--- config.mk ---
export PLATFORM = ihp-sg13g2
export DESIGN_NAME = hazard_ctrl
export DESIGN_NICKNAME = d
export VERILOG_FILES = /design/src/rtl/hazard_pkg.sv /design/src/rtl/fwd_sel_gen.sv /design/src/rtl/hazard_ctrl.sv
export SDC_FILE = /design/constraint.sdc
export NUM_CORES = 1
export LEC_CHECK = 0
export ABC_AREA = 1
export ABC_CLOCK_PERIOD_IN_PS = 870
export BUFFER_PORTS_ARGS = -buffer_cell sg13g2_buf_2
export CAP_MARGIN = 15
export CORE_MARGIN = 22
export CORE_UTILIZATION = 40
export DETAILED_ROUTE_END_ITERATION = 12
export PLACE_DENSITY = 0.95
export RECOVER_POWER = 25
export SYNTH_ARGS = -nofsm -noshare
export SYNTH_HDL_FRONTEND = slang
export SYNTH_HIERARCHICAL = 1
export SYNTH_SLANG_ARGS = --single-unit
--- constraint.sdc ---
create_clock -name i_clk -period 0.87 [get_ports i_clk]
set_input_delay 0.0435 -clock i_clk [delete_from_list [all_inputs] [get_ports i_clk]]
set_output_delay 0.0435 -clock i_clk [all_outputs]
set_load 0.1 [all_outputs]
--- src/rtl/hazard_pkg.sv ---
// hazard_pkg: shared types for the pipeline hazard controller.
package hazard_pkg;
  localparam int REG_AW = 5;
  typedef enum logic [1:0] {
    FWD_RF  = 2'b00,
    FWD_MEM = 2'b01,
    FWD_WB  = 2'b10
  } fwd_sel_e;
  typedef enum logic [1:0] {
    RUN      = 2'b00,
    LU_STALL = 2'b01,
    FREEZE   = 2'b10
  } hz_state_e;
endpackage

--- src/rtl/fwd_sel_gen.sv ---
// fwd_sel_gen: forwarding select for one ID source; the newer EX producer beats MEM.
module fwd_sel_gen #(
  parameter int AW = 5
) (
  input  logic [AW-1:0] i_rs_addr,
  input  logic          i_rs_used,
  input  logic [AW-1:0] i_ex_rd_addr,
  input  logic          i_ex_rd_wren,
  input  logic [AW-1:0] i_mem_rd_addr,
  input  logic          i_mem_rd_wren,
  output logic [1:0]    o_sel,
  output logic          o_ex_hit
);
  import hazard_pkg::*;
  logic used, ex_m, mem_m;
  assign used     = i_rs_used & (i_rs_addr != '0);
  assign ex_m     = used & i_ex_rd_wren & (i_ex_rd_addr == i_rs_addr);
  assign mem_m    = used & i_mem_rd_wren & (i_mem_rd_addr == i_rs_addr);
  assign o_ex_hit = ex_m;
  assign o_sel    = ex_m ? FWD_MEM : mem_m ? FWD_WB : FWD_RF;
endmodule

--- src/rtl/hazard_ctrl.sv ---
// hazard_ctrl: forwarding selects, load-use stall, branch flush and dmem freeze.
// Performance counters are built only with HAZARD_PERF_EN defined.
module hazard_ctrl #(
  parameter int REG_AW = hazard_pkg::REG_AW,
  parameter int CNT_W  = 32
) (
  input  logic              i_clk,
  input  logic              i_rst_n,
  input  logic [REG_AW-1:0] i_id_rs1_addr,
  input  logic [REG_AW-1:0] i_id_rs2_addr,
  input  logic              i_id_rs1_used,
  input  logic              i_id_rs2_used,
  input  logic [REG_AW-1:0] i_ex_rd_addr,
  input  logic              i_ex_rd_wren,
  input  logic              i_ex_is_load,
  input  logic [REG_AW-1:0] i_mem_rd_addr,
  input  logic              i_mem_rd_wren,
  input  logic              i_ex_br_taken,
  input  logic              i_dmem_busy,
  output logic [1:0]        o_forward_a,
  output logic [1:0]        o_forward_b,
  output logic              o_pc_en,
  output logic              o_if_id_en,
  output logic              o_id_ex_en,
  output logic              o_if_id_flush,
  output logic              o_id_ex_flush,
  output logic [CNT_W-1:0]  o_stall_cnt,
  output logic [CNT_W-1:0]  o_flush_cnt
);
  import hazard_pkg::*;
  hz_state_e state_q, state_d;
  logic [1:0] fwd_a_q, fwd_a_d, fwd_b_q, fwd_b_d, sel_a, sel_b;
  logic hit_a, hit_b, frz, br, lu;
  fwd_sel_gen #(.AW(REG_AW)) u_fwd_a (
    .i_rs_addr(i_id_rs1_addr), .i_rs_used(i_id_rs1_used),
    .i_ex_rd_addr(i_ex_rd_addr), .i_ex_rd_wren(i_ex_rd_wren),
    .i_mem_rd_addr(i_mem_rd_addr), .i_mem_rd_wren(i_mem_rd_wren),
    .o_sel(sel_a), .o_ex_hit(hit_a)
  );
  fwd_sel_gen #(.AW(REG_AW)) u_fwd_b (
    .i_rs_addr(i_id_rs2_addr), .i_rs_used(i_id_rs2_used),
    .i_ex_rd_addr(i_ex_rd_addr), .i_ex_rd_wren(i_ex_rd_wren),
    .i_mem_rd_addr(i_mem_rd_addr), .i_mem_rd_wren(i_mem_rd_wren),
    .o_sel(sel_b), .o_ex_hit(hit_b)
  );
  // Freeze beats branch beats load-use; the stall cycle itself never re-detects.
  assign frz = i_dmem_busy;
  assign br  = ~frz & i_ex_br_taken;
  assign lu  = ~frz & ~br & (state_q != LU_STALL) & i_ex_is_load & (hit_a | hit_b);
  assign o_pc_en       = i_rst_n & ~frz & ~lu;
  assign o_if_id_en    = i_rst_n & ~frz & ~lu;
  assign o_id_ex_en    = i_rst_n & ~frz;
  assign o_if_id_flush = ~i_rst_n | br;
  assign o_id_ex_flush = ~i_rst_n | br | lu;
  assign o_forward_a   = fwd_a_q;
  assign o_forward_b   = fwd_b_q;
  always_comb begin
    state_d = frz ? FREEZE : lu ? LU_STALL : RUN;
    fwd_a_d = o_id_ex_flush ? FWD_RF : o_id_ex_en ? sel_a : fwd_a_q;
    fwd_b_d = o_id_ex_flush ? FWD_RF : o_id_ex_en ? sel_b : fwd_b_q;
  end
  always_ff @(posedge i_clk) begin
    if (!i_rst_n) begin
      state_q <= RUN;
      fwd_a_q <= FWD_RF;
      fwd_b_q <= FWD_RF;
    end else begin
      state_q <= state_d;
      fwd_a_q <= fwd_a_d;
      fwd_b_q <= fwd_b_d;
    end
  end
`ifdef HAZARD_PERF_EN
  logic [CNT_W-1:0] stall_q, flush_q;
  always_ff @(posedge i_clk) begin
    if (!i_rst_n) begin
      stall_q <= '0;
      flush_q <= '0;
    end else begin
      if (!o_pc_en && !(&stall_q)) stall_q <= stall_q + CNT_W'(1);
      if (br && !(&flush_q)) flush_q <= flush_q + CNT_W'(1);
    end
  end
  assign o_stall_cnt = stall_q;
  assign o_flush_cnt = flush_q;
`else
  assign o_stall_cnt = '0;
  assign o_flush_cnt = '0;
`endif
endmodule

--- ihp-sg13g2_excerpts/config.mk ---
# From ihp-sg13g2/config.mk (excerpt)
# A value set with ?= is a default, which the design's own settings replace.
export DONT_USE_CELLS += \
sg13g2_lgcp_1 \
sg13g2_sighold \
sg13g2_slgcp_1 \
sg13g2_dfrbp_2
export IO_PLACER_V ?= Metal2
export IO_PLACER_H ?= Metal3
export CORE_MARGIN ?= 17.5
export PLACE_DENSITY ?= 0.65
export MIN_ROUTING_LAYER    ?= Metal2
export MAX_ROUTING_LAYER    ?= Metal5
--- ihp-sg13g2_excerpts/tech.lef ---
# From ihp-sg13g2/lef/sg13g2_tech.lef (excerpt)
LAYER Metal2
  TYPE ROUTING ;
  DIRECTION VERTICAL ;
  PITCH 0.48 ;
  WIDTH 0.20 ;
END Metal2
LAYER Metal3
  TYPE ROUTING ;
  DIRECTION HORIZONTAL ;
  PITCH 0.42 ;
  WIDTH 0.20 ;
END Metal3
LAYER Metal4
  TYPE ROUTING ;
  DIRECTION VERTICAL ;
  PITCH 0.48 ;
  WIDTH 0.20 ;
END Metal4
LAYER Metal5
  TYPE ROUTING ;
  DIRECTION HORIZONTAL ;
  PITCH 0.42 ;
  WIDTH 0.20 ;
END Metal5
# From ihp-sg13g2/lef/sg13g2_stdcell.lef (excerpt)
SITE CoreSite
  CLASS CORE ;
  SIZE 0.48 BY 3.78 ;
END CoreSite
--- ihp-sg13g2_excerpts/setRC.tcl ---
# From ihp-sg13g2/setRC.tcl (excerpt)
# kohm/um and pF/um, for estimates until the routed wires are extracted.
set_layer_rc -layer Metal2 -resistance 2.53519E-03 -capacitance 1.69121E-04
set_layer_rc -layer Metal3 -resistance 1.54329E-03 -capacitance 1.82832E-04
set_layer_rc -layer Metal4 -resistance 6.31424E-04 -capacitance 1.66454E-04
set_layer_rc -layer Metal5 -resistance 6.84051E-04 -capacitance 8.57431E-05
set_wire_rc -signal -resistance 2.07259E-03 -capacitance 1.73072E-04
set_wire_rc -clock -resistance 2.48603E-03 -capacitance 1.44812E-04
--- ihp-sg13g2_excerpts/cells.lib ---
/* Excerpt of the cell library that the flow read, with its values unchanged. Cells: for some kinds
   of gate, the type with the most instances after synthesis of the first run. Some cells of the
   worst setup path after synthesis of the first run are included. Delay tables are given for some
   arcs of that path, cut to the rows and columns near its slews and loads. Other cells, attributes
   and tables are omitted. */
/* ihp-sg13g2/lib/sg13g2_stdcell_typ_1p20V_25C.lib */
library (sg13g2_stdcell_typ_1p20V_25C) {
  delay_model : table_lookup;
  capacitive_load_unit (1,pf);
  leakage_power_unit : "1pW";
  time_unit : "1ns";
  voltage_unit : "1V";
  nom_temperature : 25;
  nom_voltage : 1.2;
  operating_conditions (sg13g2_stdcell_typ_1p20V_25C) {
    process : 1;
    temperature : 25;
    voltage : 1.2;
  }
  lu_table_template (TIMING_DELAY_7x7ds1) {
    variable_1 : input_net_transition;
    variable_2 : total_output_net_capacitance;
  }
  cell (sg13g2_a21oi_1) {
    area : 9.072;
    pin (Y) {
      direction : "output";
      function : "!((A1*A2)+B1)";
      timing () {
        related_pin : "A1";
        timing_sense : negative_unate;
        timing_type : combinational;
        cell_rise (TIMING_DELAY_7x7ds1) {
          index_1 ("0.0186, 0.0966, 0.174");
          index_2 ("0.039, 0.0648, 0.108");
          values ( \
            "0.268736, 0.417645, 0.666346", \
            "0.301619, 0.450773, 0.700058", \
            "0.33006, 0.479457, 0.728737" \
          );
        }
      }
    }
    pin (A1) {
      direction : "input";
      capacitance : 0.00301392;
    }
    pin (A2) {
      direction : "input";
      capacitance : 0.00304949;
    }
    pin (B1) {
      direction : "input";
      capacitance : 0.00287829;
    }
  }
  cell (sg13g2_buf_1) {
    area : 7.2576;
    cell_leakage_power : 110.317;
    pin (X) {
      direction : "output";
      function : "A";
      timing () {
        related_pin : "A";
        timing_sense : positive_unate;
        timing_type : combinational;
        cell_rise (TIMING_DELAY_7x7ds1) {
          index_1 ("0.6408, 1.263");
          index_2 ("0.0648, 0.108");
          values ( \
            "0.363637, 0.483223", \
            "0.429152, 0.5489" \
          );
        }
      }
    }
    pin (A) {
      direction : "input";
      capacitance : 0.00226339;
    }
  }
  cell (sg13g2_nand2_1) {
    area : 7.2576;
    cell_leakage_power : 81.2456;
    pin (Y) {
      direction : "output";
      function : "!(A*B)";
    }
    pin (A) {
      direction : "input";
      capacitance : 0.00288593;
    }
    pin (B) {
      direction : "input";
      capacitance : 0.00297812;
    }
  }
  cell (sg13g2_nand2_2) {
    area : 10.8864;
    pin (Y) {
      direction : "output";
      function : "!(A*B)";
      timing () {
        related_pin : "B";
        timing_sense : negative_unate;
        timing_type : combinational;
        cell_rise (TIMING_DELAY_7x7ds1) {
          index_1 ("0.0186, 0.0966");
          index_2 ("0.001, 0.0468");
          values ( \
            "0.0246127, 0.0903247", \
            "0.0487727, 0.133504" \
          );
        }
      }
    }
    pin (A) {
      direction : "input";
      capacitance : 0.00559162;
    }
    pin (B) {
      direction : "input";
      capacitance : 0.00571313;
    }
  }
  cell (sg13g2_nand2b_1) {
    area : 9.072;
    pin (Y) {
      direction : "output";
      function : "!(!A_N*B)";
      timing () {
        related_pin : "B";
        timing_sense : negative_unate;
        timing_type : combinational;
        cell_fall (TIMING_DELAY_7x7ds1) {
          index_1 ("0.0186, 0.0966");
          index_2 ("0.001, 0.0234, 0.039");
          values ( \
            "0.0378554, 0.132506, 0.196462", \
            "0.0611691, 0.167966, 0.232847" \
          );
        }
      }
    }
    pin (A_N) {
      direction : "input";
      capacitance : 0.00224218;
    }
    pin (B) {
      direction : "input";
      capacitance : 0.00302537;
    }
  }
  cell (sg13g2_nor2_1) {
    area : 7.2576;
    cell_leakage_power : 82.9235;
    pin (Y) {
      direction : "output";
      function : "!(A+B)";
      timing () {
        related_pin : "A";
        timing_sense : negative_unate;
        timing_type : combinational;
        cell_rise (TIMING_DELAY_7x7ds1) {
          index_1 ("0.0186, 0.0966, 0.174");
          index_2 ("0.001, 0.0234, 0.039");
          values ( \
            "0.0419479, 0.172917, 0.262696", \
            "0.0656106, 0.20404, 0.294121", \
            "0.078468, 0.231196, 0.322426" \
          );
        }
      }
    }
    pin (A) {
      direction : "input";
      capacitance : 0.00304068;
    }
    pin (B) {
      direction : "input";
      capacitance : 0.00291906;
    }
  }
  cell (sg13g2_nor2_2) {
    area : 10.8864;
    pin (Y) {
      direction : "output";
      function : "!(A+B)";
      timing () {
        related_pin : "A";
        timing_sense : negative_unate;
        timing_type : combinational;
        cell_rise (TIMING_DELAY_7x7ds1) {
          index_1 ("0.0186, 0.0966");
          index_2 ("0.001, 0.0234");
          values ( \
            "0.0393946, 0.106203", \
            "0.0627281, 0.136898" \
          );
        }
      }
    }
    pin (A) {
      direction : "input";
      capacitance : 0.00580332;
    }
    pin (B) {
      direction : "input";
      capacitance : 0.00560432;
    }
  }
  cell (sg13g2_nor2b_2) {
    area : 12.7008;
    pin (Y) {
      direction : "output";
      function : "!(A+!B_N)";
      timing () {
        related_pin : "A";
        timing_sense : negative_unate;
        timing_type : combinational;
        cell_rise (TIMING_DELAY_7x7ds1) {
          index_1 ("0.0186, 0.0966");
          index_2 ("0.001, 0.0468, 0.078");
          values ( \
            "0.0307219, 0.166918, 0.257092", \
            "0.0513053, 0.202243, 0.292557" \
          );
        }
      }
    }
    pin (A) {
      direction : "input";
      capacitance : 0.00567165;
    }
    pin (B_N) {
      direction : "input";
      capacitance : 0.00268047;
    }
  }
  cell (sg13g2_xnor2_1) {
    area : 14.5152;
    cell_leakage_power : 194.767;
    pin (Y) {
      direction : "output";
      function : "!(A^B)";
    }
    pin (A) {
      direction : "input";
      capacitance : 0.00562179;
    }
    pin (B) {
      direction : "input";
      capacitance : 0.00508831;
    }
  }
}
* The excerpt's cells in the synthesized netlist of the first run
** Instances and area
- buf_1 :: number 67, area of all instances 486.3 µm²
- nand2_1 :: number 20, area of all instances 145.2 µm²
- nor2_1 :: number 12, area of all instances 87.1 µm²
- xnor2_1 :: number 10, area of all instances 145.2 µm²
- nor2b_2 :: number 8, area of all instances 101.6 µm²
- nand2_2 :: number 4, area of all instances 43.5 µm²
- nor2_2 :: number 2, area of all instances 21.8 µm²
- a21oi_1 :: number 2, area of all instances 18.1 µm²
- nand2b_1 :: number 2, area of all instances 18.1 µm²
- other types (9) :: number 34, area of all instances 606.0 µm²
- total :: number 161, area of all instances 1672.9 µm²

* Cell delays on the worst setup path before layout of the first run
Ideal clock, no wire load.
** Start of the path
- Kind :: input to output
- Arrival at the input port :: 0.0435 ns
** Arc by arc
- nor2_2 :: pins A -> Y, edges fall -> rise, slew at the input 0.0000 ns, load capacitance 0.0031 pF, cell delay 0.0401 ns, arrival at the output 0.0836 ns
- nand2b_1 :: pins B -> Y, edges rise -> fall, slew at the input 0.0288 ns, load capacitance 0.0055 pF, cell delay 0.0603 ns, arrival at the output 0.1438 ns
- nor2b_2 :: pins A -> Y, edges fall -> rise, slew at the input 0.0472 ns, load capacitance 0.0058 pF, cell delay 0.0532 ns, arrival at the output 0.1970 ns
- nor2b_2 :: pins A -> Y, edges rise -> fall, slew at the input 0.0472 ns, load capacitance 0.0084 pF, cell delay 0.0378 ns, arrival at the output 0.2348 ns
- nand2_2 :: pins B -> Y, edges fall -> rise, slew at the input 0.0304 ns, load capacitance 0.0058 pF, cell delay 0.0355 ns, arrival at the output 0.2703 ns
- nor2b_2 :: pins A -> Y, edges rise -> fall, slew at the input 0.0274 ns, load capacitance 0.0082 pF, cell delay 0.0315 ns, arrival at the output 0.3018 ns
- nor2_1 :: pins A -> Y, edges fall -> rise, slew at the input 0.0308 ns, load capacitance 0.0030 pF, cell delay 0.0575 ns, arrival at the output 0.3593 ns
- nor2_1 :: pins A -> Y, edges rise -> fall, slew at the input 0.0459 ns, load capacitance 0.0059 pF, cell delay 0.0471 ns, arrival at the output 0.4064 ns
- a21oi_1 :: pins A1 -> Y, edges fall -> rise, slew at the input 0.0341 ns, load capacitance 0.1023 pF, cell delay 0.6402 ns, arrival at the output 1.0466 ns
- buf_1 :: pins A -> X, edges rise -> rise, slew at the input 0.8555 ns, load capacitance 0.1000 pF, cell delay 0.4837 ns, arrival at the output 1.5303 ns
** End of the path
- Arrival :: 1.5303 ns
- Data required time :: 0.8265 ns
- Slack :: -0.7038 ns

==> flow_summary.html, run 1 <==
<table>
<tr><th>Metric</th><th>Value</th></tr>
<tr><th colspan="2">Run status</th></tr>
<tr><td>Run status</td><td>finished with violations</td></tr>
<tr><td>Violated checks</td><td>negative setup slack</td></tr>
<tr><th colspan="2">Final layout</th></tr>
<tr><td>Post-route insts no fill</td><td>219</td></tr>
<tr><td>Leading cell types in the layout, fill and taps excluded</td><td>64 x sg13g2_tielo, 28 x sg13g2_buf_2, 20 x sg13g2_nand2_1, 15 x sg13g2_buf_1</td></tr>
<tr><td>Number of nets at the end of the flow</td><td>250</td></tr>
<tr><td>Antenna diodes</td><td>0</td></tr>
<tr><td>Share of post-route cells with drive strength above 1</td><td>0.301</td></tr>
<tr><td>Commonest non-fill, non-tap cell in the layout</td><td>sg13g2_tielo</td></tr>
<tr><td>Area of all placed cells without fillers</td><td>around 0.0025 mm2</td></tr>
<tr><td>Layout area overhead</td><td>49.6%</td></tr>
<tr><th colspan="2">Detailed routing</th></tr>
<tr><td>Number of iterations in the first detailed-routing pass</td><td>4</td></tr>
<tr><td>Residual antenna-violating net count after detailed routing</td><td>0</td></tr>
<tr><td>Detailed router's first-iteration violation count</td><td>38</td></tr>
<tr><td>Mean routed wirelength per cell</td><td>25.4 um</td></tr>
<tr><td>Vias after detailed routing</td><td>901</td></tr>
<tr><td>Wire length reported by the detailed router</td><td>5560 um</td></tr>
<tr><td>Via/cell ratio</td><td>4.11</td></tr>
<tr><td>Number of design rule violations left after detail routing</td><td>0</td></tr>
<tr><th colspan="2">Clock tree</th></tr>
<tr><td>Worst skew pair latency</td><td>~150 ps</td></tr>
<tr><td>Clock-pin slew on the worst setup and hold paths</td><td>approximately 40 ps</td></tr>
<tr><td>Maximum number of buffers from clock root to sink</td><td>2</td></tr>
<tr><td>Clk Tree Root Cell</td><td>sg13g2_buf_2</td></tr>
<tr><td>Number of hold buffers added after CTS</td><td>0</td></tr>
<tr><td>Total CTS buffers</td><td>3</td></tr>
<tr><td>CTS tree</td><td>built</td></tr>
<tr><td>Number of H-tree branching levels</td><td>1</td></tr>
<tr><td>Clock sinks</td><td>6</td></tr>
<tr><th colspan="2">Worst hold path</th></tr>
<tr><td>Min-Delay Path Depth</td><td>3</td></tr>
<tr><td>Worst Hold Endpoint</td><td>state_q[1]$_SDFF_PN0_</td></tr>
<tr><td>Start point of the worst min-delay path</td><td>i_rst_n</td></tr>
<tr><td>Worst hold-check path type</td><td>input pin to flop</td></tr>
<tr><th colspan="2">Critical path</th></tr>
<tr><td>Number of buffer and inverter instances along the worst setup path</td><td>2</td></tr>
<tr><td>Crit Reg-Reg Endpoint</td><td>o_forward_a[1]$_SDFFE_PP0P_</td></tr>
<tr><td>Worst stage delay on the critical path</td><td>roughly 140 ps</td></tr>
<tr><td>Critical Path Source Type</td><td>input pin</td></tr>
<tr><td>Start-to-end type of the worst setup path</td><td>input pin to output port</td></tr>
<tr><td>Critical Path End Type</td><td>output port</td></tr>
<tr><td>Data arrival time of the worst path</td><td>850 ps</td></tr>
<tr><td>CP Data Required Time</td><td>830 ps</td></tr>
<tr><td>Crit path max-delay family</td><td>simple AND/OR/NAND/NOR gates</td></tr>
<tr><td>Worst path slowest cell</td><td>sg13g2_a21oi_2</td></tr>
<tr><td>Largest fanout on the critical path</td><td>3</td></tr>
<tr><td>Worst flop-to-flop path startpoint</td><td>state_q[0]$_SDFF_PP0_</td></tr>
<tr><td>Cells on worst reg2reg path</td><td>7</td></tr>
<tr><td>Cells traversed along the worst timing path</td><td>buf_2, xnor2_1, nand2_1, nor2b_2, nand2_2, nor2b_2, nor2_2, nor2_2, a21oi_2, buf_16</td></tr>
<tr><td>Register-to-Register Setup Slack</td><td>about 70 ps</td></tr>
<tr><th colspan="2">Synthesis</th></tr>
<tr><td>Yosys warning total</td><td>5</td></tr>
<tr><td>Flip-flop and latch count after synthesis</td><td>6</td></tr>
<tr><td>Count of different cell masters after synthesis</td><td>18</td></tr>
<tr><td>Synthesized area per cell</td><td>10.4 um2</td></tr>
<tr><td>Netlist area before placement</td><td>around 0.0017 mm2</td></tr>
<tr><td>Post-synthesis sequential area ratio</td><td>0.176</td></tr>
<tr><td>Instance count of the mapped netlist</td><td>between 150 and 200</td></tr>
<tr><th colspan="2">Global routing</th></tr>
<tr><td>First-pass GRT wire length</td><td>roughly 7800 um</td></tr>
<tr><td>Number of global-route vias before repair</td><td>~940</td></tr>
<tr><td>Total gr overflow</td><td>0</td></tr>
<tr><td>Maximum number of pins on one net before global-route repair</td><td>7</td></tr>
<tr><td>Global Route Usage Sum</td><td>0.0632</td></tr>
<tr><td>Number of antenna violations at the first check in global routing</td><td>0</td></tr>
<tr><th colspan="2">Die</th></tr>
<tr><td>Starting density of the core</td><td>0.430</td></tr>
<tr><td>Standard-cell row count</td><td>16</td></tr>
<tr><td>Chip height</td><td>109 um</td></tr>
<tr><td>Horiz. Die Dim</td><td>approximately 110 um</td></tr>
<tr><td>Std-Cell Core Area</td><td>0.00389 mm2</td></tr>
<tr><td>Area of the die</td><td>between 0.01 and 0.015 mm2</td></tr>
<tr><td>Tapcell count</td><td>0</td></tr>
<tr><td>I/O pin total</td><td>102</td></tr>
<tr><th colspan="2">STA</th></tr>
<tr><td>Max-slew violation total from the final report</td><td>0</td></tr>
<tr><td>Max transition margin</td><td>0.832</td></tr>
<tr><td>Max-fanout violation count</td><td>0</td></tr>
<tr><td>Final worst-path setup slack</td><td>-27.6 ps</td></tr>
<tr><td>Share of the cycle needed by the critical path after routing</td><td>1.03</td></tr>
<tr><td>Unrepaired setup endpoints after global routing</td><td>true</td></tr>
<tr><td>Actual transition at the worst max-transition pin</td><td>421 ps</td></tr>
<tr><td>Worst Hold Margin</td><td>61.3 ps</td></tr>
<tr><td>Achievable clock frequency</td><td>between 1000 and 1500 MHz</td></tr>
<tr><td>Total of endpoints with negative setup slack in the final report</td><td>3</td></tr>
<tr><td>Skew final</td><td>2.68 ps</td></tr>
<tr><td>Number of hold violations in the final report</td><td>0</td></tr>
<tr><td>Final period demand of the worst path</td><td>between 800 and 900 ps</td></tr>
<tr><th colspan="2">Placed design</th></tr>
<tr><td>Area after DPL</td><td>0.00222 mm2</td></tr>
<tr><td>Count of buffers inserted at the top-level ports</td><td>37</td></tr>
<tr><td>Cell total after placement</td><td>approximately 210</td></tr>
<tr><td>Setup WS pre-CTS</td><td>-59.0 ps</td></tr>
<tr><td>Gp weighted congestion</td><td>~0.59</td></tr>
<tr><td>Hpwl dp</td><td>4670 um</td></tr>
<tr><th colspan="2">Pwr</th></tr>
<tr><td>Worst voltage drop across the vdd grid</td><td>around 2.8 mV</td></tr>
<tr><td>Leakage Power</td><td>104 nW</td></tr>
<tr><td>Power per unit of standard cell area</td><td>around 550 mW/mm2</td></tr>
<tr><th colspan="2">Run</th></tr>
<tr><td>Number of maximum-capacitance violations</td><td>0</td></tr>
</table>
[report_power, final]
group	internal [mW]	switching, mW
clock network	0.0677	0.0629
logic	0.178	0.697
registers	0.375	0.000406
total	0.621	0.760
[what timing repair did]
action	4_1_cts	5_1_grt
gates resized for setup	13	5
setup buffers	4	2
pin swaps	12	9
setup endpoints to repair	3	7
[tightest hold or removal path: stages]
cell	delay (ps)
sg13g2_buf_2	70
sg13g2_nand2_1	40
sg13g2_inv_1	20
[metrics by stage]
stage                     power (mW)  setup TNS, ps  utilization
after floorplan                 1.12           -510            -
after global placement          1.18           -256        0.572
after detailed placement        1.18           -365        0.572
after CTS                       1.35              0        0.634
after global routing            1.43           -198        0.643
final                           1.38          -79.1        0.643
[metal layers]
metal	vias up	wire, um	GRT usage
Metal1	466	-	-
Metal2	395	3180	0.175
Metal3	40	2150	0.0886
Metal4	0	221	0
Metal5	-	0	0
[area by class of cell]
cell class | instances | area [um2]
Multi-Input combinational cell | 79 | 849
Sequential cell | 6 | 294
Clock buffer | 3 | 27.2
Inverter | 7 | 49.0
Fill cell | 221 | 1390
Tie cell | 70 | 508
Timing Repair Buffer | 54 | 775
[synthesized netlist by cell type, drive strengths merged]
cell | instances | area share
buf | 67 | 0.29
nand2 | 24 | 0.11
nor2 | 14 | 0.065
nor2b | 12 | 0.082
xnor2 | 10 | 0.087
xor2 | 10 | 0.087
inv | 7 | 0.029
dfrbpq | 6 | 0.18
nor3 | 3 | 0.029
a21oi | 2 | 0.011
nand2b | 2 | 0.011
nand3 | 2 | 0.011
tiehi | 1 | 0.0043
tielo | 1 | 0.0043
[cell families (layout without fill, tap and decap cells)]
group | count (synthesis) | after routing | share of synthesized area
buf+inv | 74 | 64 | 0.320
simple gates | 57 | 57 | 0.311
xor+xnor | 20 | 20 | 0.174
compound gates | 2 | 2 | 0.0108
other cells | 2 | 70 | 0.00868
flops | 6 | 6 | 0.176
[flip-flops by register name (all words and copies together), names as in the netlist]
| register | flops |
|---|---|
| o_forward_a | 2 |
| o_forward_b | 2 |
| state_q | 2 |
[how the worst max path moves through the flow]
stage / startpoint / end / depth (start not counted)
global route: i_id_rs2_addr[3] / o_id_ex_flush / 11
CTS: i_id_rs1_addr[4] / o_pc_en / 10
detailed placement: i_id_rs1_addr[4] / o_forward_a[1]$_SDFFE_PP0P_ / 11
floorplan: i_id_rs2_addr[1] / o_pc_en / 10
global placement: i_id_rs1_addr[4] / o_forward_b[1]$_SDFFE_PP0P_ / 11
finish: i_id_rs2_addr[3] / o_pc_en / 10
Note: power is estimated with default switching activity, not from simulation.
==> run 2: changes to the inputs <==
--- a/config.mk
+++ b/config.mk
@@ -7,12 +7,12 @@
 export LEC_CHECK = 0
 export ABC_AREA = 1
 export ABC_CLOCK_PERIOD_IN_PS = 870
-export BUFFER_PORTS_ARGS = -buffer_cell sg13g2_buf_2
 export CAP_MARGIN = 15
 export CORE_MARGIN = 22
-export CORE_UTILIZATION = 40
+export CORE_UTILIZATION = 35
 export DETAILED_ROUTE_END_ITERATION = 12
-export PLACE_DENSITY = 0.95
+export DONT_BUFFER_PORTS = 1
+export PLACE_DENSITY = 0.6
 export RECOVER_POWER = 25
 export SYNTH_ARGS = -nofsm -noshare
 export SYNTH_HDL_FRONTEND = slang
==> flow_summary.html, run 2 (synthesis results as in run 1) <==
<table>
<tr><th>Metric</th><th>Value</th></tr>
<tr><th colspan="2">Die</th></tr>
<tr><td>Starting density of the core</td><td>0.358</td></tr>
<tr><td>Std-Cell Core Area</td><td>0.00467 mm2</td></tr>
<tr><td>I/O pin total</td><td>roughly 100</td></tr>
<tr><td>Tapcell count</td><td>0</td></tr>
<tr><td>Standard-cell row count</td><td>18</td></tr>
<tr><td>Area of the die</td><td>approximately 0.013 mm2</td></tr>
<tr><td>Chip height</td><td>113 um</td></tr>
<tr><td>Horiz. Die Dim</td><td>between 100 and 150 um</td></tr>
<tr><th colspan="2">Detailed routing</th></tr>
<tr><td>Via/cell ratio</td><td>between 3 and 4</td></tr>
<tr><td>Vias after detailed routing</td><td>677</td></tr>
<tr><td>Mean routed wirelength per cell</td><td>roughly 25 um</td></tr>
<tr><td>Residual antenna-violating net count after detailed routing</td><td>0</td></tr>
<tr><td>Number of design rule violations left after detail routing</td><td>0</td></tr>
<tr><td>Number of iterations in the first detailed-routing pass</td><td>4</td></tr>
<tr><td>Wire length reported by the detailed router</td><td>4490 um</td></tr>
<tr><td>Detailed router's first-iteration violation count</td><td>17</td></tr>
<tr><th colspan="2">Critical path</th></tr>
<tr><td>Start-to-end type of the worst setup path</td><td>input pin to flop</td></tr>
<tr><td>Cells on worst reg2reg path</td><td>7</td></tr>
<tr><td>Register-to-Register Setup Slack</td><td>about 120 ps</td></tr>
<tr><td>Critical Path End Type</td><td>flop</td></tr>
<tr><td>Crit Reg-Reg Endpoint</td><td>o_forward_b[0]$_SDFFE_PP0P_</td></tr>
<tr><td>Cell with the most instances on the worst path</td><td>sg13g2_dlygate4sd3_1</td></tr>
<tr><td>Data arrival time of the worst path</td><td>about 850 ps</td></tr>
<tr><td>Worst flop-to-flop path startpoint</td><td>state_q[0]$_SDFF_PP0_</td></tr>
<tr><td>Worst stage delay on the critical path</td><td>roughly 380 ps</td></tr>
<tr><td>Crit path max-delay family</td><td>buffers and inverters</td></tr>
<tr><td>Critical Path Source Type</td><td>input pin</td></tr>
<tr><td>CP Data Required Time</td><td>910 ps</td></tr>
<tr><td>Worst path slowest cell</td><td>sg13g2_dlygate4sd3_1</td></tr>
<tr><td>Cells traversed along the worst timing path</td><td>dlygate4sd3_1, nand2_1, dlygate4sd3_1, inv_1</td></tr>
<tr><td>Largest fanout on the critical path</td><td>3</td></tr>
<tr><td>Number of buffer and inverter instances along the worst setup path</td><td>3</td></tr>
<tr><th colspan="2">Final layout</th></tr>
<tr><td>Layout area overhead</td><td>14.5%</td></tr>
<tr><td>Antenna diodes</td><td>0</td></tr>
<tr><td>Leading cell types in the layout, fill and taps excluded</td><td>64 x sg13g2_tielo, 19 x sg13g2_nand2_1, 10 x sg13g2_nor2_1, 10 x sg13g2_xnor2_1, 10 x sg13g2_xor2_1</td></tr>
<tr><td>Number of nets at the end of the flow</td><td>between 200 and 250</td></tr>
<tr><td>Share of post-route cells with drive strength above 1</td><td>0.177</td></tr>
<tr><td>Post-route insts no fill</td><td>approximately 180</td></tr>
<tr><td>Commonest non-fill, non-tap cell in the layout</td><td>sg13g2_tielo</td></tr>
<tr><th colspan="2">Placed design</th></tr>
<tr><td>Hpwl dp</td><td>between 4000 and 5000 um</td></tr>
<tr><td>Count of buffers inserted at the top-level ports</td><td>0</td></tr>
<tr><td>Cell total after placement</td><td>roughly 170</td></tr>
<tr><td>Gp weighted congestion</td><td>about 0.57</td></tr>
<tr><th colspan="2">Global routing</th></tr>
<tr><td>Number of antenna violations at the first check in global routing</td><td>0</td></tr>
<tr><td>Maximum number of pins on one net before global-route repair</td><td>7</td></tr>
<tr><td>Global Route Usage Sum</td><td>0.0475</td></tr>
<tr><td>First-pass GRT wire length</td><td>about 6100 um</td></tr>
<tr><td>Total gr overflow</td><td>0</td></tr>
<tr><td>Number of global-route vias before repair</td><td>roughly 740</td></tr>
<tr><th colspan="2">Pwr</th></tr>
<tr><td>Register share of total power</td><td>0.302</td></tr>
<tr><td>Internal Power</td><td>0.529 mW</td></tr>
<tr><td>Overall power of the completed layout</td><td>about 1.2 mW</td></tr>
<tr><td>Power per unit of standard cell area</td><td>between 600 and 700 mW/mm2</td></tr>
<tr><td>Leakage Power</td><td>between 150 and 200 nW</td></tr>
<tr><td>Switching share of total power</td><td>0.574</td></tr>
<tr><td>Clock power frac</td><td>0.106</td></tr>
<tr><td>Switching power total</td><td>around 0.71 mW</td></tr>
<tr><td>Worst voltage drop across the vdd grid</td><td>between 3 and 4 mV</td></tr>
<tr><td>Portion of total power attributed to combinational logic</td><td>0.592</td></tr>
<tr><th colspan="2">Clock tree</th></tr>
<tr><td>Clock sinks</td><td>6</td></tr>
<tr><td>Worst skew pair latency</td><td>150 ps</td></tr>
<tr><td>Total CTS buffers</td><td>3</td></tr>
<tr><td>Maximum number of buffers from clock root to sink</td><td>2</td></tr>
<tr><td>CTS tree</td><td>built</td></tr>
<tr><td>Clock-pin slew on the worst setup and hold paths</td><td>40 ps</td></tr>
<tr><td>Clk Tree Root Cell</td><td>sg13g2_buf_2</td></tr>
<tr><td>Number of H-tree branching levels</td><td>1</td></tr>
<tr><th colspan="2">STA</th></tr>
<tr><td>Max transition margin</td><td>0.828</td></tr>
<tr><td>Share of the cycle needed by the critical path after routing</td><td>0.939</td></tr>
<tr><td>Worst Hold Margin</td><td>~34 ps</td></tr>
<tr><td>Total of endpoints with negative setup slack in the final report</td><td>0</td></tr>
<tr><td>Max-slew violation total from the final report</td><td>0</td></tr>
<tr><td>Max-fanout violation count</td><td>0</td></tr>
<tr><td>Actual transition at the worst max-transition pin</td><td>roughly 430 ps</td></tr>
<tr><td>Final period demand of the worst path</td><td>817 ps</td></tr>
<tr><td>Achievable clock frequency</td><td>about 1200 MHz</td></tr>
<tr><td>Number of hold violations in the final report</td><td>0</td></tr>
<tr><td>Skew final</td><td>about 1.1 ps</td></tr>
<tr><th colspan="2">Run</th></tr>
<tr><td>Number of maximum-capacitance violations</td><td>0</td></tr>
<tr><th colspan="2">Worst hold path</th></tr>
<tr><td>Start point of the worst min-delay path</td><td>i_ex_br_taken</td></tr>
<tr><td>Min-Delay Path Depth</td><td>3</td></tr>
<tr><td>Worst hold-check path type</td><td>input pin to flop</td></tr>
<tr><td>Worst Hold Endpoint</td><td>state_q[0]$_SDFF_PP0_</td></tr>
<tr><th colspan="2">Run status</th></tr>
<tr><td>Run status</td><td>complete, no violations</td></tr>
</table>
[run 2: final cells by class]
class                           instances  area, um2
Sequential cell                         6        294
Tie cell                               70        508
Timing Repair Buffer                   16        187
Clock buffer                            3       27.2
Multi-Input combinational cell         79        851
Fill cell                             328       2750
Inverter                                7       49.0
[run 2: power groups by stage]
stage	combinational, mW	sequential (mW)	clock, mW
after global placement	0.704	0.380	0
after CTS	0.715	0.375	0.137
after floorplan	0.737	0.381	0
final	0.737	0.376	0.131
after detailed placement	0.706	0.380	0
after global routing	0.763	0.375	0.150
[run 2: timing repair]
| item | CTS | global route |
|---|---|---|
| gates resized for setup | 0 | 3 |
| hold endpoints to repair | 2 | 0 |
| hold buffers | 3 | 0 |
| setup endpoints to repair | 0 | 2 |
| setup buffers | 0 | 3 |
[run 2: per-layer routing]
layer,up-vias,track usage,wire length [um]
Metal5,-,0,0
Metal4,0,0,102
Metal3,18,0.0655,1800
Metal2,269,0.134,2590
Metal1,390,-,-
[run 2: per-stage QoR]
stage | setup TNS, ps | cell area (um2) | util | setup WS, ps
after detailed placement | 0 | 1810 | 0.387 | 24.8
after floorplan | -510 | 2200 | - | -163
after global placement | 0 | 1810 | 0.387 | 42.3
final | 0 | 1920 | 0.410 | 53.2
after CTS | 0 | 1890 | 0.404 | 18.6
after global routing | -12.7 | 1920 | 0.410 | -12.7
[run 2: worst max-delay path by stage]
stage                      from                          end  slack (ps)  depth (start not counted)
3_3_place_gp   i_id_rs2_addr[0]  o_forward_a[1]$_SDFFE_PP0P_          40                          8
3_5_place_dp   i_id_rs2_addr[1]  o_forward_b[1]$_SDFFE_PP0P_          20                         11
5_1_grt        i_id_rs2_addr[0]                o_id_ex_flush         -10                          8
2_1_floorplan  i_id_rs2_addr[1]                      o_pc_en        -160                         10
4_1_cts                 i_rst_n                o_id_ex_flush          20                          5
6_report            i_dmem_busy        state_q[1]$_SDFF_PN0_          50                          4
[run 2: worst min-delay path, stage by stage]
cell and delay (ps):
sg13g2_nor3_2 30, sg13g2_nand2_2 40, sg13g2_nor2_1 30
==> run 3: changes to the inputs <==
--- a/config.mk
+++ b/config.mk
@@ -8,11 +8,13 @@
 export ABC_AREA = 1
 export ABC_CLOCK_PERIOD_IN_PS = 870
 export CAP_MARGIN = 15
+export CELL_PAD_IN_SITES_DETAIL_PLACEMENT = 0
+export CELL_PAD_IN_SITES_GLOBAL_PLACEMENT = 2
 export CORE_MARGIN = 22
-export CORE_UTILIZATION = 35
+export CORE_UTILIZATION = 30
 export DETAILED_ROUTE_END_ITERATION = 12
 export DONT_BUFFER_PORTS = 1
-export PLACE_DENSITY = 0.6
+export PLACE_DENSITY = 0.92
 export RECOVER_POWER = 25
 export SYNTH_ARGS = -nofsm -noshare
 export SYNTH_HDL_FRONTEND = slang
==> flow_summary.html, run 3 (synthesis results as in run 1) <==
<table>
<tr><th>Metric</th><th>Value</th></tr>
<tr><th colspan="2">Final layout</th></tr>
<tr><td>Leading cell types in the layout, fill and taps excluded</td><td>64 x sg13g2_tielo, 19 x sg13g2_nand2_1, 10 x sg13g2_nor2_1, 10 x sg13g2_xnor2_1, 10 x sg13g2_xor2_1</td></tr>
<tr><td>Post-route insts no fill</td><td>180</td></tr>
<tr><td>Layout area overhead</td><td>15.7%</td></tr>
<tr><td>Commonest non-fill, non-tap cell in the layout</td><td>sg13g2_tielo</td></tr>
<tr><td>Number of nets at the end of the flow</td><td>211</td></tr>
<tr><td>Share of post-route cells with drive strength above 1</td><td>0.172</td></tr>
<tr><td>Antenna diodes</td><td>0</td></tr>
<tr><th colspan="2">STA</th></tr>
<tr><td>Final period demand of the worst path</td><td>between 800 and 900 ps</td></tr>
<tr><td>Max transition margin</td><td>0.829</td></tr>
<tr><td>Actual transition at the worst max-transition pin</td><td>~430 ps</td></tr>
<tr><td>Skew final</td><td>4.89 ps</td></tr>
<tr><td>Setup TNS</td><td>0 ps</td></tr>
<tr><td>Total of endpoints with negative setup slack in the final report</td><td>0</td></tr>
<tr><td>Max-fanout violation count</td><td>0</td></tr>
<tr><td>Max-slew violation total from the final report</td><td>0</td></tr>
<tr><td>Achievable clock frequency</td><td>1240 MHz</td></tr>
<tr><td>Share of the cycle needed by the critical path after routing</td><td>0.928</td></tr>
<tr><td>Number of hold violations in the final report</td><td>0</td></tr>
<tr><th colspan="2">Die</th></tr>
<tr><td>Std-Cell Core Area</td><td>0.00534 mm2</td></tr>
<tr><td>Standard-cell row count</td><td>19</td></tr>
<tr><td>Horiz. Die Dim</td><td>about 120 um</td></tr>
<tr><td>Chip height</td><td>119 um</td></tr>
<tr><td>I/O pin total</td><td>just over 100</td></tr>
<tr><td>Area of the die</td><td>0.0141 mm2</td></tr>
<tr><td>Tapcell count</td><td>0</td></tr>
<tr><td>Starting density of the core</td><td>0.313</td></tr>
<tr><th colspan="2">Global routing</th></tr>
<tr><td>First-pass GRT wire length</td><td>6190 um</td></tr>
<tr><td>Number of global-route vias before repair</td><td>approximately 800</td></tr>
<tr><td>Maximum number of pins on one net before global-route repair</td><td>7</td></tr>
<tr><td>Total gr overflow</td><td>0</td></tr>
<tr><td>Number of antenna violations at the first check in global routing</td><td>0</td></tr>
<tr><td>Global Route Usage Sum</td><td>0.0423</td></tr>
<tr><th colspan="2">Pwr</th></tr>
<tr><td>Overall power of the completed layout</td><td>1.31 mW</td></tr>
<tr><td>Worst voltage drop across the vdd grid</td><td>between 2 and 2.5 mV</td></tr>
<tr><td>Power per unit of standard cell area</td><td>around 680 mW/mm2</td></tr>
<tr><td>Leakage Power</td><td>roughly 220 nW</td></tr>
<tr><th colspan="2">Critical path</th></tr>
<tr><td>Crit. Startpoint</td><td>state_q[0]$_SDFF_PP0_</td></tr>
<tr><td>Number of buffer and inverter instances along the worst setup path</td><td>2</td></tr>
<tr><td>Worst flop-to-flop path startpoint</td><td>state_q[0]$_SDFF_PP0_</td></tr>
<tr><td>Worst path slowest cell</td><td>sg13g2_dfrbpq_1</td></tr>
<tr><td>Cells traversed along the worst timing path</td><td>inv_1, nor2_1, nor2_2, nand2_2, nand2_2, buf_8</td></tr>
<tr><td>Worst stage delay on the critical path</td><td>170 ps</td></tr>
<tr><td>Critical Path Source Type</td><td>flop</td></tr>
<tr><td>Logic depth of the worst setup path including buffers</td><td>6</td></tr>
<tr><td>Start-to-end type of the worst setup path</td><td>flop to output port</td></tr>
<tr><td>Data arrival time of the worst path</td><td>between 700 and 800 ps</td></tr>
<tr><td>Crit Reg-Reg Endpoint</td><td>o_forward_a[0]$_SDFFE_PP0P_</td></tr>
<tr><td>Critical Path End Type</td><td>output port</td></tr>
<tr><td>CP Data Required Time</td><td>830 ps</td></tr>
<tr><td>Cells on worst reg2reg path</td><td>7</td></tr>
<tr><td>Register-to-Register Setup Slack</td><td>around 120 ps</td></tr>
<tr><td>Cell with the most instances on the worst path</td><td>sg13g2_nand2_2</td></tr>
<tr><td>Crit path max-delay family</td><td>simple AND/OR/NAND/NOR gates</td></tr>
<tr><td>Largest fanout on the critical path</td><td>4</td></tr>
<tr><td>Critical Path Sink</td><td>o_id_ex_flush</td></tr>
<tr><th colspan="2">Clock tree</th></tr>
<tr><td>Clock sinks</td><td>6</td></tr>
<tr><td>Number of H-tree branching levels</td><td>1</td></tr>
<tr><td>Maximum number of buffers from clock root to sink</td><td>2</td></tr>
<tr><td>Total CTS buffers</td><td>3</td></tr>
<tr><td>Clk Tree Root Cell</td><td>sg13g2_buf_4</td></tr>
<tr><td>Worst skew pair latency</td><td>160 ps</td></tr>
<tr><td>CTS tree</td><td>built</td></tr>
<tr><td>Clock-pin slew on the worst setup and hold paths</td><td>30 ps</td></tr>
<tr><th colspan="2">Detailed routing</th></tr>
<tr><td>Wire length reported by the detailed router</td><td>between 4000 and 5000 um</td></tr>
<tr><td>Residual antenna-violating net count after detailed routing</td><td>0</td></tr>
<tr><td>Vias after detailed routing</td><td>between 600 and 700</td></tr>
<tr><td>Number of design rule violations left after detail routing</td><td>0</td></tr>
<tr><td>Detailed router's first-iteration violation count</td><td>18</td></tr>
<tr><td>Via/cell ratio</td><td>roughly 3.8</td></tr>
<tr><td>Mean routed wirelength per cell</td><td>approximately 25 um</td></tr>
<tr><td>Number of iterations in the first detailed-routing pass</td><td>4</td></tr>
<tr><th colspan="2">Placed design</th></tr>
<tr><td>Hpwl dp</td><td>approximately 4200 um</td></tr>
<tr><td>Count of buffers inserted at the top-level ports</td><td>0</td></tr>
<tr><td>Cell total after placement</td><td>between 150 and 200</td></tr>
<tr><td>Gp weighted congestion</td><td>around 0.58</td></tr>
<tr><th colspan="2">Run</th></tr>
<tr><td>Number of maximum-capacitance violations</td><td>0</td></tr>
<tr><th colspan="2">Run status</th></tr>
<tr><td>Run status</td><td>complete, no violations</td></tr>
<tr><th colspan="2">Worst hold path</th></tr>
<tr><td>Worst hold-check path type</td><td>input pin to flop</td></tr>
</table>
run 3: cell types whose count changed in the layout (fill, tap and decap cells not counted):
| cell | delta |
|---|---|
| sg13g2_buf_2 | -2 |
| sg13g2_buf_4 | +2 |
| sg13g2_a21oi_1 | +1 |
| sg13g2_a21oi_2 | -1 |
| sg13g2_buf_1 | -1 |
| sg13g2_buf_16 | +1 |
| sg13g2_buf_8 | -1 |
run 3: per-layer routing:
metal,wire length (um),global-route usage
Metal2,2380,0.106
Metal3,2130,0.0683
Metal4,37,0
Metal5,0,0
run 3: power by group:
| part | internal, mW | switching (mW) | total, mW |
|---|---|---|---|
| sequential | 0.376 | 0.000467 | 0.376 |
| clock | 0.126 | 0.0704 | 0.196 |
| combinational | 0.0886 | 0.648 | 0.736 |
| total | 0.590 | 0.718 | 1.31 |
run 3: area by class of cell:
cell class              count  area, um2
inverters                   7       49.0
flip-flops and latches      6        294
repair buffers             15        196
tie cells                  70        508
fillers                   355       3410
multi-input cells          79        846
clock buffers               3       43.5
run 3: how the worst min path moves through the flow:
stage / start / to / depth (start not counted)
2_1_floorplan: i_dmem_busy / state_q[1]$_SDFF_PN0_ / 2
3_3_place_gp: i_dmem_busy / state_q[1]$_SDFF_PN0_ / 2
3_5_place_dp: i_dmem_busy / state_q[1]$_SDFF_PN0_ / 2
4_1_cts: i_ex_br_taken / state_q[0]$_SDFF_PP0_ / 3
5_1_grt: i_ex_br_taken / state_q[0]$_SDFF_PP0_ / 3
6_report: i_ex_br_taken / state_q[0]$_SDFF_PP0_ / 3
run 3: what timing repair did:
action	in CTS	in global routing
hold buffers	3	0
endpoints found under the hold margin	2	0
resized for setup	0	1
setup buffers	0	2
setup endpoints to repair	0	1
run 3: tightest hold or removal path: cells and delay by family:
kind             cells  cell delay, ps
AND/OR/NAND/NOR      3             120
run 3: per-stage QoR:
| step | util | hold WS (ps) | area [um2] | setup WS [ps] |
|---|---|---|---|---|
| finish | 0.362 | 40.7 | 1940 | 62.3 |
| global route | 0.362 | 41.6 | 1940 | -23.5 |
| CTS | 0.360 | 42.2 | 1920 | 17.8 |
| detailed placement | 0.343 | 133 | 1830 | 43.0 |
| global placement | 0.343 | 130 | 1830 | 56.6 |
| floorplan | - | 123 | 2200 | -163 |
